`src/rtl/adc_stereo_deserializer_if.sv`:
```
// Serial ADC input (ADCDAT/ADCLRCK) and parallel stereo output bundle.
// master = deserializer side, slave = codec/consumer side.
interface adc_stereo_deserializer_if #(
  parameter int SAMPLE_W = 16
);
  logic                    ADCDAT;
  logic                    ADCLRCK;
  logic [SAMPLE_W-1:0]     LEFT_SAMPLE;
  logic [SAMPLE_W-1:0]     RIGHT_SAMPLE;
  logic [2*SAMPLE_W-1:0]   ADCDAT_PAR;
  logic                    SAMPLE_VALID;
  logic                    FRAME_ERR;

  modport master (
    input  ADCDAT, ADCLRCK,
    output LEFT_SAMPLE, RIGHT_SAMPLE, ADCDAT_PAR, SAMPLE_VALID, FRAME_ERR
  );

  modport slave (
    output ADCDAT, ADCLRCK,
    input  LEFT_SAMPLE, RIGHT_SAMPLE, ADCDAT_PAR, SAMPLE_VALID, FRAME_ERR
  );
endinterface

```
`src/rtl/adc_stereo_deserializer.sv`:
```
// Serial LJ/I2S ADC stream to one parallel stereo pair per LRCK frame; ADC_DESER_FRAME_ERR_EN enables short-slot discard.
// Latency: SAMPLE_VALID one BCLK after the right-channel LSB capture edge.
// No backpressure: free-running in the BCLK domain, the consumer must take each strobe.
module adc_stereo_deserializer #(
  parameter int SAMPLE_W = 16,
  parameter bit I2S_MODE = 1'b0,
  parameter bit LEFT_LVL = 1'b1
) (
  input logic                       BCLK,
  input logic                       RESET,
  adc_stereo_deserializer_if.master bus
);
  localparam int CW = $clog2(SAMPLE_W + 1);
  localparam logic [CW-1:0] FULL      = CW'(SAMPLE_W);
  localparam logic [CW-1:0] START_CNT = I2S_MODE ? '0 : CW'(1);

  typedef enum logic [2:0] {WAIT_SYNC, SHIFT_L, IDLE_L, SHIFT_R, IDLE_R} state_t;

  state_t              state, state_n;
  logic [CW-1:0]       cnt, cnt_n, fill;
  logic [SAMPLE_W-1:0] left_sr, left_sr_n, right_sr, right_sr_n;
  logic [SAMPLE_W-1:0] left_hold, left_hold_n;
  logic [SAMPLE_W-1:0] left_shift, right_shift, start_sr;
  logic                lrck_q, done, done_n;
  logic                slot_start, left_start, right_start, short_slot;

  assign slot_start  = bus.ADCLRCK != lrck_q;
  assign left_start  = slot_start && (bus.ADCLRCK == LEFT_LVL);
  assign right_start = slot_start && (bus.ADCLRCK != LEFT_LVL);
  assign short_slot  = slot_start && (state == SHIFT_L || state == SHIFT_R);

  assign fill        = FULL - cnt;
  assign left_shift  = {left_sr[SAMPLE_W-2:0], bus.ADCDAT};
  assign right_shift = {right_sr[SAMPLE_W-2:0], bus.ADCDAT};
  // In LJ the slot-start cycle already carries the MSB; I2S skips it.
  assign start_sr    = I2S_MODE ? '0 : {{(SAMPLE_W-1){1'b0}}, bus.ADCDAT};

`ifdef ADC_DESER_FRAME_ERR_EN
  logic err_n;
`endif

  always_comb begin
    state_n     = state;
    cnt_n       = cnt;
    left_sr_n   = left_sr;
    right_sr_n  = right_sr;
    left_hold_n = left_hold;
    done_n      = 1'b0;
`ifdef ADC_DESER_FRAME_ERR_EN
    err_n       = 1'b0;
`endif
    case (state)
      SHIFT_L: if (!slot_start) begin
        left_sr_n = left_shift;
        cnt_n     = cnt + 1'b1;
        if (cnt + 1'b1 == FULL) begin
          state_n     = IDLE_L;
          left_hold_n = left_shift;
        end
      end
      SHIFT_R: if (!slot_start) begin
        right_sr_n = right_shift;
        cnt_n      = cnt + 1'b1;
        if (cnt + 1'b1 == FULL) begin
          state_n = IDLE_R;
          done_n  = 1'b1;
        end
      end
      default: ;
    endcase

    if (short_slot) begin
`ifdef ADC_DESER_FRAME_ERR_EN
      err_n = 1'b1;
`else
      // Missing LSBs become zeros and the slot counts as complete.
      if (state == SHIFT_L) begin
        left_hold_n = left_sr << fill;
      end else begin
        right_sr_n = right_sr << fill;
        done_n     = 1'b1;
      end
`endif
    end

    if (left_start) begin
      state_n   = SHIFT_L;
      cnt_n     = START_CNT;
      left_sr_n = start_sr;
    end else if (right_start && state != WAIT_SYNC) begin
      state_n    = SHIFT_R;
      cnt_n      = START_CNT;
      right_sr_n = start_sr;
`ifdef ADC_DESER_FRAME_ERR_EN
      if (short_slot) state_n = WAIT_SYNC;
`endif
    end
  end

  always_ff @(posedge BCLK) begin
    if (RESET) begin
      state            <= WAIT_SYNC;
      cnt              <= '0;
      left_sr          <= '0;
      right_sr         <= '0;
      left_hold        <= '0;
      done             <= 1'b0;
      lrck_q           <= bus.ADCLRCK;
      bus.LEFT_SAMPLE  <= '0;
      bus.RIGHT_SAMPLE <= '0;
      bus.SAMPLE_VALID <= 1'b0;
    end else begin
      state            <= state_n;
      cnt              <= cnt_n;
      left_sr          <= left_sr_n;
      right_sr         <= right_sr_n;
      left_hold        <= left_hold_n;
      done             <= done_n;
      lrck_q           <= bus.ADCLRCK;
      bus.SAMPLE_VALID <= done;
      if (done) begin
        bus.LEFT_SAMPLE  <= left_hold;
        bus.RIGHT_SAMPLE <= right_sr;
      end
    end
  end

`ifdef ADC_DESER_FRAME_ERR_EN
  always_ff @(posedge BCLK) begin
    if (RESET) bus.FRAME_ERR <= 1'b0;
    else       bus.FRAME_ERR <= err_n;
  end
`else
  assign bus.FRAME_ERR = 1'b0;
`endif

  assign bus.ADCDAT_PAR = {bus.LEFT_SAMPLE, bus.RIGHT_SAMPLE};
endmodule

```
`src/flat_wrapper.sv`:
```
// flat-port wrapper written by rule: the top's interface ports become plain ports
module adc_stereo_deserializer_flat 
#(
  parameter int SAMPLE_W = 16,
  parameter bit I2S_MODE = 1'b0,
  parameter bit LEFT_LVL = 1'b1
)
  (BCLK, RESET, bus_ADCDAT, bus_ADCLRCK, bus_LEFT_SAMPLE, bus_RIGHT_SAMPLE, bus_ADCDAT_PAR, bus_SAMPLE_VALID, bus_FRAME_ERR);
  adc_stereo_deserializer_if #(.SAMPLE_W(SAMPLE_W)) bus_i ();
  input logic BCLK;
  input logic RESET;
  input wire logic [$bits(bus_i.ADCDAT)-1:0] bus_ADCDAT;
  input wire logic [$bits(bus_i.ADCLRCK)-1:0] bus_ADCLRCK;
  output wire logic [$bits(bus_i.LEFT_SAMPLE)-1:0] bus_LEFT_SAMPLE;
  output wire logic [$bits(bus_i.RIGHT_SAMPLE)-1:0] bus_RIGHT_SAMPLE;
  output wire logic [$bits(bus_i.ADCDAT_PAR)-1:0] bus_ADCDAT_PAR;
  output wire logic [$bits(bus_i.SAMPLE_VALID)-1:0] bus_SAMPLE_VALID;
  output wire logic [$bits(bus_i.FRAME_ERR)-1:0] bus_FRAME_ERR;
  assign bus_i.ADCDAT = bus_ADCDAT;
  assign bus_i.ADCLRCK = bus_ADCLRCK;
  assign bus_LEFT_SAMPLE = bus_i.LEFT_SAMPLE;
  assign bus_RIGHT_SAMPLE = bus_i.RIGHT_SAMPLE;
  assign bus_ADCDAT_PAR = bus_i.ADCDAT_PAR;
  assign bus_SAMPLE_VALID = bus_i.SAMPLE_VALID;
  assign bus_FRAME_ERR = bus_i.FRAME_ERR;
  adc_stereo_deserializer #(.SAMPLE_W(SAMPLE_W), .I2S_MODE(I2S_MODE), .LEFT_LVL(LEFT_LVL)) u_core (.BCLK(BCLK), .RESET(RESET), .bus(bus_i));
endmodule
```
`config.mk`:
```
export PLATFORM = asap7
export DESIGN_NAME = adc_stereo_deserializer_flat
export DESIGN_NICKNAME = d
export VERILOG_FILES = /design/src/rtl/adc_stereo_deserializer_if.sv /design/src/rtl/adc_stereo_deserializer.sv /design/src/flat_wrapper.sv
export SDC_FILE = /design/constraint.sdc
export NUM_CORES = 1
export LEC_CHECK = 0
export BUFFER_PORTS_ARGS = -buffer_cell BUFx2_ASAP7_75t_R
export CELL_PAD_IN_SITES_DETAIL_PLACEMENT = 0
export CELL_PAD_IN_SITES_GLOBAL_PLACEMENT = 2
export CORE_AREA = 1 1 19.8 14.4
export CORNER = TC
export DETAILED_ROUTE_END_ITERATION = 12
export DIE_AREA = 0 0 20.8 15.4
export PLACE_DENSITY_LB_ADDON = 0.3
export SYNTH_ARGS = -nofsm -noshare
export SYNTH_HDL_FRONTEND = slang
export SYNTH_SLANG_ARGS = --single-unit
```
`constraint.sdc`:
```
# times in ps, capacitances in fF
create_clock -name BCLK -period 310 [get_ports BCLK]
set_input_delay 62 -clock BCLK [delete_from_list [all_inputs] [get_ports BCLK]]
set_output_delay 62 -clock BCLK [all_outputs]
set_load 2 [all_outputs]
```
; Yosys cells after proc, flatten, opt, wreduce, memory -nomap -nowiden
; Cells that the tools add are included.
[op_classes]
n_addsub = 2
eq_ne = 18
shift = 2
muxes = 30
n_bitwise = 2
n_reduce_logical = 21
[op_table]
columns = operator, count
row1 = $mux W16, 11
row2 = $shl A16 B5 Y16, 2
row3 = $reduce_and A5 Y1, 3
row4 = $mux W1, 13
row5 = $mux W3, 4
row6 = $ne A3 B3 Y1 const B, 4
row7 = $reduce_bool A3 Y1, 3
row8 = $ne A2 B2 Y1 const B, 4
row9 = $ne A4 B4 Y1 const B, 2
row10 = $reduce_and A2 Y1, 4
row11 = $pmux W3 S2, 1
row12 = $add A5 B1 Y5 const B, 1
row13 = $eq A5 B5 Y1 const B, 1
row14 = $sub A5 B5 Y5 const A, 1
row15 = $logic_and A1 B1 Y1, 4
row16 = $ne A4 B2 Y1 const B, 1
row17 = $ne A4 B3 Y1 const B, 1
row18 = $reduce_bool A2 Y1, 2
row19 = $reduce_bool A4 Y1, 1
row20 = $reduce_or A2 Y1, 2
row21 = $eq A3 B1 Y1 const B, 1
row22 = $eq A3 B2 Y1 const B, 1
row23 = $ne A3 B2 Y1 const B, 1
row24 = $reduce_or A3 Y1, 1
row25 = 5 further kinds, 6
[totals]
regBits = 91
input_bits = 4
out_inout_bits = 66

; Depth between registers and ports, before layout
; Gate-level depths: netlist of run 1.
[logic_depth]
depth_word = 7
ltp_mapped = 9
mapped_depth_nobuf = 6

; Worst setup path before layout of run 1
; OpenSTA, ideal clock, no wires.
[synth_timing]
kind = reg-to-reg
startpoint = reg u_core.lrck_q
endpoint = reg u_core.left_hold[0]
setup_ps = 21.3
arrival_ps = 287.0
setup_slack_ps = 1.7
path_stages_with_launch = 10
n_path_buf = 3
synth_period_minus_slack_ps = 308.3
path_cell_list = DFFHQNx1 -> XNOR2x1 -> OR4x1 -> BUFx6f -> OR2x2 -> BUFx6f -> BUFx12f -> AND2x4 -> OR3x1 -> AOI21x1
[synth_via]
elab_chain_cells = 5
word_cells_on_any_way = 6
classes_between = 1 x eq/ne / 4 x mux / 1 x reduce/logical
[synth_rtl]
columns = item, line
row1 = start: declaration, adc_stereo_deserializer.sv:24  ; logic lrck_q, done, done_n;
row2 = start signal: assignment, adc_stereo_deserializer.sv:108  ; lrck_q <= bus.ADCLRCK;
row3 = start signal: assignment, adc_stereo_deserializer.sv:119  ; lrck_q <= bus.ADCLRCK;
row4 = $ne A1 B1 Y1 *, adc_stereo_deserializer.sv:27  ; assign slot_start = bus.ADCLRCK != lrck_q;
row5 = $mux W16, adc_stereo_deserializer.sv:53  ; SHIFT_L: if (!slot_start) begin
row6 = $mux W16, adc_stereo_deserializer.sv:52  ; case (state)
row7 = $mux W16, adc_stereo_deserializer.sv:77  ; if (state == SHIFT_L) begin
row8 = $mux W16 *, adc_stereo_deserializer.sv:72  ; if (short_slot) begin
row9 = end signal: assignment, adc_stereo_deserializer.sv:117  ; left_hold <= left_hold_n;
row10 = end: declaration, adc_stereo_deserializer.sv:22  ; logic [SAMPLE_W-1:0] left_hold, left_hold_n;
; Every way passes the cells marked *; elsewhere a longest branch is shown, timed or not.
; A chain may end at the register's enable or synchronous reset.

; Worst setup path after layout of run 1
[layout_timing]
startpoint = reg u_core.cnt[1]
endpoint = reg u_core.left_hold[8]
[layout_via]
elab_chain_cells = 7
word_cells_on_any_way = 9
classes_between = 2 x add/sub / 1 x eq/ne / 1 x shift / 5 x mux
[layout_rtl]
columns = item, line
row1 = start: declaration, adc_stereo_deserializer.sv:20  ; logic [CW-1:0] cnt, cnt_n, fill;
row2 = start signal: assignment, adc_stereo_deserializer.sv:114  ; cnt <= cnt_n;
row3 = $add A5 B1 Y5, adc_stereo_deserializer.sv:56  ; if (cnt + 1'b1 == FULL) begin
row4 = $eq A5 B5 Y1, adc_stereo_deserializer.sv:56
row5 = $mux W16, adc_stereo_deserializer.sv:56
row6 = $mux W16, adc_stereo_deserializer.sv:53
row7 = $mux W16, adc_stereo_deserializer.sv:52
row8 = $mux W16, adc_stereo_deserializer.sv:77
row9 = $mux W16 *, adc_stereo_deserializer.sv:72
; Marked as above.

==> impl_metrics.tcl, run 1 <==
set metrics [dict create \
    wl_m3_um 806 \
    nFillCells 1236 \
    rsz0062_at_grt "true" \
    core.rowCount 49 \
    maxCapViolCount 0 \
    drive_above_1_share_pct 50.1 \
    finalSetupViolCount 1 \
    cts_made_buffers 9 \
    ir_drop_v 0.00253 \
    num_io_pins 70 \
    ys_seq_area_share_pct 31.9 \
    diodes 0 \
    drc 0 \
    nNetsFinal 770 \
    worstPathRequired_ps 363 \
    wl_m4_um 199 \
    track_usage_pct 7.61 \
    power_mw 0.791 \
    viasPerCell 7.58 \
    ys_seq_elements 91 \
    finalCritPeriodShare_pct 101 \
    clockBufferDepth 2 \
    end_kind "register" \
    syn_inst 705 \
    ant_nets 0 \
    core_area_um2 248 \
    layout_setup_ws_ps -1.69 \
    crit_path_start "u_core.cnt[1]$_SDFFE_PP0P_" \
    synth_area_leader_cell "DFFHQNx1" \
    finalInstanceArea_um2 93.4 \
    p_per_area_nw_per_um2 8470 \
    syn_nets 709 \
    die_h_um 15.4 \
    gp_congestion 0.571 \
    ys.flop_type "DFFHQNx1" \
    wl_per_cell_um 2.33 \
    ys_types 35 \
    yosys_warnings 1 \
    mostFrequentLayoutCell "OA211x2" \
    wl_mm 2.03 \
    status "finished with violations" \
    dieWidth_um 20.8 \
    cts_sinks 91 \
    place_ws_ps -22.7 \
    grt_pass1_wl_mm 3.12 \
    r2r-start "u_core.cnt[1]$_SDFFE_PP0P_" \
    whs_ps 18.1 \
    fin_skew_ps 5.07 \
    drt_iter0_markers 217 \
    portBuffers 68 \
    yosysTopAreaCellShare_pct 31.9 \
    finalHoldViolations 0 \
    synthArstFlopShare_pct 0 \
    critPathKind "reg2reg" \
    worstMarginPinSlew_ps 199 \
    vias 6586 \
    grt_pass1_vias 5799 \
    hpwl_mm 1.54 \
    p_leak_nw 99.3 \
    cts_htree_levels 3 \
    clockRootBuffer "BUFx4" \
    clk_pin_slew_ps 29 \
    most-common-layout-cells "OA211x2 (105), INVx1 (91), DFFHQNx1 (88)" \
    drv_slew 0 \
    hold_start "bus_ADCLRCK" \
    grt_overflow 0 \
    synthTopCellsByArea "DFFHQNx1 (32%), OA211x2 (15%), BUFx2 (6.5%), NAND2x1 (6.4%), INVx1 (4.8%)" \
    slew_headroom_pct 37.9 \
    cts_tree "built" \
    initial_utilization_pct 33.6 \
    area_growth_pct 12.3 \
    start_kind "register" \
    worstPathArrival_ps 365 \
    clock_latency_ps 69 \
    fin_util_pct 37.7 \
    hold_class "in2reg" \
    dpl_cell_area_um2 90.4 \
    violations "setup timing" \
    layout_min_cycle_time_ps 312 \
    timing.fmax_ghz 3.21 \
    avgSynthCellArea_um2 0.118 \
    syn_area_um2 83.2 \
    crit_path_max_fanout 27 \
    die_area_um2 320 \
    first_pass_iters 4 \
    wl_m2_um 970 \
    grt_max_degree 66 \
]
[registers in the layout, indices dropped and copies added (netlist names)]
name	cells
u_core.cnt	5
u_core.right_sr	16
u_core.bus.LEFT_SAMPLE	16
u_core.left_sr	16
u_core.bus.SAMPLE_VALID	1
u_core.state	3
u_core.left_hold	16
u_core.done	1
u_core.lrck_q	1
u_core.bus.RIGHT_SAMPLE	16
[synthesized netlist by cell type, types with 9 or more instances]
library cell	count
OR2x2	39
OA22x2	9
OA211x2	105
OR3x1	42
INVx1	91
AOI21x1	11
AND3x1	12
OR4x1	12
AO21x1	24
AND2x2	23
BUFx2	74
DFFHQNx1	91
NAND2x1	61
OA21x2	30
NOR2x1	19
[power by group]
part	internal (mW)	switching, mW
logic	0.0888	0.0884
clock network	0.125	0.130
registers	0.353	0.00658
[final timing paths]
| path | end | slack [ps] | depth (start not counted) |
|---|---|---|---|
| max reg2reg | u_core.left_hold[8]$_SDFF_PP0_ | -2 | 8 |
| min reg2reg | u_core.left_hold[10]$_SDFF_PP0_ | 65 | 2 |
| min | u_core.lrck_q$_DFF_P_ | 18 | 2 |
| max | u_core.left_hold[8]$_SDFF_PP0_ | -2 | 8 |
[final cells by class]
cell class | count | area, um2 | share of cell area [%]
Multi-Input combinational cell | 439 | 46.4 | 49.6
Sequential cell | 91 | 26.6 | 28.5
Timing Repair Buffer | 132 | 11.1 | 11.9
Inverter | 92 | 4.04 | 4.32
Tap cell | 98 | 2.86 | 3.06
Clock buffer | 14 | 1.95 | 2.09
Clock inverter | 2 | 0.437 | 0.468
Tie cell | 1 | 0.0437 | 0.0468
[per-stage QoR]
stage / TNS, ps / std cells
after floorplan: 0 / 705
after global placement: -376 / 850
after detailed placement: -445 / 850
after CTS: 0 / 867
after global routing: -39.3 / 869
final: -1.69 / 869
[cells by family (layout without fill, tap and decap cells)]
kind of cell / count (synthesis) / in the layout / synth area share (%)
AOI/OAI and AO/OA: 215 / 215 / 30.7
and+or+nand+nor: 215 / 215 / 23.1
buffers and inverters: 174 / 240 / 12.5
DFF: 91 / 91 / 31.9
xor gates and xnor gates: 9 / 9 / 1.75
other: 1 / 1 / 0.0526
[routing by layer]
metal | global-route usage [%] | part of all wire (%)
M7 | 0 | 0
M6 | 0 | 0
M5 | 1.90 | 2.5
M4 | 2.18 | 9.8
M3 | 12.1 | 40
M2 | 21.3 | 48
[repair_timing]
action / in CTS / in global routing
hold buffers: 0 / 0
gates resized for setup: 4 / 6
endpoints found under the setup margin: 29 / 23
setup buffers: 1 / 2
[critical path: stages (launching register included)]
cell and delay (ps):
DFFHQNx2 72, BUFx3 28, INVx2 11, BUFx6f 25, OA211x2 36, AO21x1 30, OR4x1 39, OA211x2 39
AOI21x1 12
Note: power is estimated with default switching activity, not from simulation.
==> inputs of run 2 (changes only) <==
- CORE_AREA: 1 1 19.8 14.4 -> 1 1 17.6 16.2
- DIE_AREA: 0 0 20.8 15.4 -> 0 0 18.6 17.2
- REMOVE_ABC_BUFFERS: default -> 1
==> run 2 against run 1 <==
Effect of this change:
- worst setup slack improved by 3.8 ps
- sequential cell count unchanged
- die area down 0.12%
- the run now ends clean
- combinational power hardly changed
- count of clock-buffer cells in the layout shrank 1
- power down 6.2%
- via count increased by 0.14%
- clock skew is 0.87 ps lower
==> impl_metrics.tcl, run 2 (synthesis gave the netlist of run 1 again) <==
set metrics [dict create \
    vias 6595 \
    p_per_area_nw_per_um2 7940 \
    fin_util_pct 37.4 \
    worstMarginPinSlew_ps 88.9 \
    finalHoldViolations 0 \
    die_h_um 17.2 \
    layout_min_cycle_time_ps 308 \
    drc 0 \
    crit_path_max_fanout 7 \
    instances_no_fill 888 \
    clk_pin_slew_ps 27 \
    ant_nets 0 \
    nNetsFinal 775 \
    sequentialPowerShare_pct 48.5 \
    hpwl_mm 1.49 \
    grt_overflow 0 \
    p_leak_nw 98.9 \
    combPwrFrac_pct 23.7 \
    power.internal_mw 0.526 \
    core.rowCount 56 \
    dp.cells 865 \
    finalCritPeriodShare_pct 99.3 \
    status "finished, final reports clean" \
    nFillCells 1251 \
    rsz0062_at_grt "true" \
    grt_pass1_vias 5801 \
    whs_ps 16.2 \
    finalInstanceArea_um2 93.4 \
    first_pass_iters 4 \
    most-common-layout-cells "OA211x2 (105), INVx1 (91), DFFHQNx1 (88)" \
    wl_m2_um 886 \
    portBuffers 68 \
    clockBufferDepth 2 \
    wl_m4_um 192 \
    cts_sinks 91 \
    diodes 0 \
    viasPerCell 7.43 \
    gp_congestion 0.588 \
    initial_utilization_pct 33.3 \
    dieWidth_um 18.6 \
    drv_slew 0 \
    core_area_um2 250 \
    power_mw 0.742 \
    clkPwrFrac_pct 27.8 \
    clock_latency_ps 67 \
    switching_share_pct 29.1 \
    p_sw_mw 0.216 \
    area_growth_pct 12.3 \
    cts_tree "built" \
    timing.fmax_ghz 3.25 \
    die_area_um2 320 \
    wl_per_cell_um 2.23 \
    maxCapViolCount 0 \
    drt_iter0_markers 243 \
    drive_above_1_share_pct 50.0 \
    multi_input_area_um2 46.2 \
    cts_htree_levels 3 \
    critPathKind "reg2reg" \
    mostFrequentLayoutCell "OA211x2" \
    fin_skew_ps 4.21 \
    grt_max_degree 32 \
    start_kind "register" \
    worstPathArrival_ps 362 \
    register_area_um2 26.6 \
    track_usage_pct 7.41 \
    wl_mm 1.98 \
    grt_pass1_wl_mm 3.04 \
    slew_headroom_pct 72.2 \
    num_io_pins 70 \
    hold_class "in2reg" \
    cts_made_buffers 9 \
    ir_drop_v 0.00217 \
    end_kind "register" \
    dpl_cell_area_um2 90.9 \
    finalSetupViolCount 0 \
    wl_m3_um 854 \
    clockRootBuffer "BUFx4" \
    worstPathRequired_ps 364 \
]
[run 2: cell count changes in the layout (fill, tap and decap cells not counted), moves of 2 or more]
cell / change
BUFx3: +4
BUFx2: +2
BUFx6f: -2
INVx3: +2
[run 2: final timing paths]
check | from | end | slack [ps] | cells after the start
max | u_core.cnt[1]$_SDFFE_PP0P_ | u_core.right_sr[12]$_SDFF_PP0_ | 2 | 7
min | RESET | u_core.cnt[0]$_SDFFE_PP0P_ | 16 | 2
max reg2reg | u_core.cnt[1]$_SDFFE_PP0P_ | u_core.right_sr[12]$_SDFF_PP0_ | 2 | 7
min reg2reg | u_core.left_hold[10]$_SDFF_PP0_ | u_core.left_hold[10]$_SDFF_PP0_ | 66 | 2
[run 2: metal layers]
metal  vias to the layer above  share of wire, %  global-route usage, %
M1                        2553                 -                      -
M2                        3563                45                   19.9
M3                         423                43                   13.0
M4                          56               9.7                   1.45
M5                           0               2.3                   2.01
M6                           0                 0                      0
M7                           -                 0                 0.0700
[run 2: timing repair]
item | CTS | global route
setup endpoints to repair | 4 | 16
hold buffers | 1 | 0
pin swaps | 0 | 4
gates resized for setup | 2 | 2
endpoints found under the hold margin | 1 | 0
setup buffers | 1 | 5
[run 2: power by group through the flow]
| stage | logic (mW) | clock network [mW] | registers (mW) |
|---|---|---|---|
| CTS | 0.171 | 0.210 | 0.360 |
| floorplan | 0.126 | 0 | 0.378 |
| finish | 0.176 | 0.206 | 0.360 |
| detailed placement | 0.170 | 0 | 0.375 |
| global placement | 0.170 | 0 | 0.375 |
| global route | 0.183 | 0.220 | 0.360 |
[run 2: per-stage QoR]
stage / TNS [ps] / setup WS [ps]
floorplan: -4264 / -131
detailed placement: -8.18 / -4.99
finish: 0 / 2.08
CTS: 0 / 2.55
global route: -26.5 / -4.99
global placement: -2.98 / -2.98
[run 2: critical path, stage by stage (launching register included)]
cell and delay [ps]:
DFFHQNx2 75, BUFx3 27, AND4x1 35, XNOR2x2 41, OR3x1 42, AO21x1 27
AO221x1 34, AOI21x1 14
[run 2: cell type report]
| cell class | count | share of cell area, % |
|---|---|---|
| Inverter | 92 | 4.32 |
| Clock inverter | 3 | 0.265 |
| Timing Repair Buffer | 137 | 12.5 |
| Clock buffer | 13 | 1.48 |
| Tap cell | 112 | 3.50 |
| Sequential cell | 91 | 28.5 |
| Tie cell | 1 | 0.0468 |
| Multi-Input combinational cell | 439 | 49.5 |
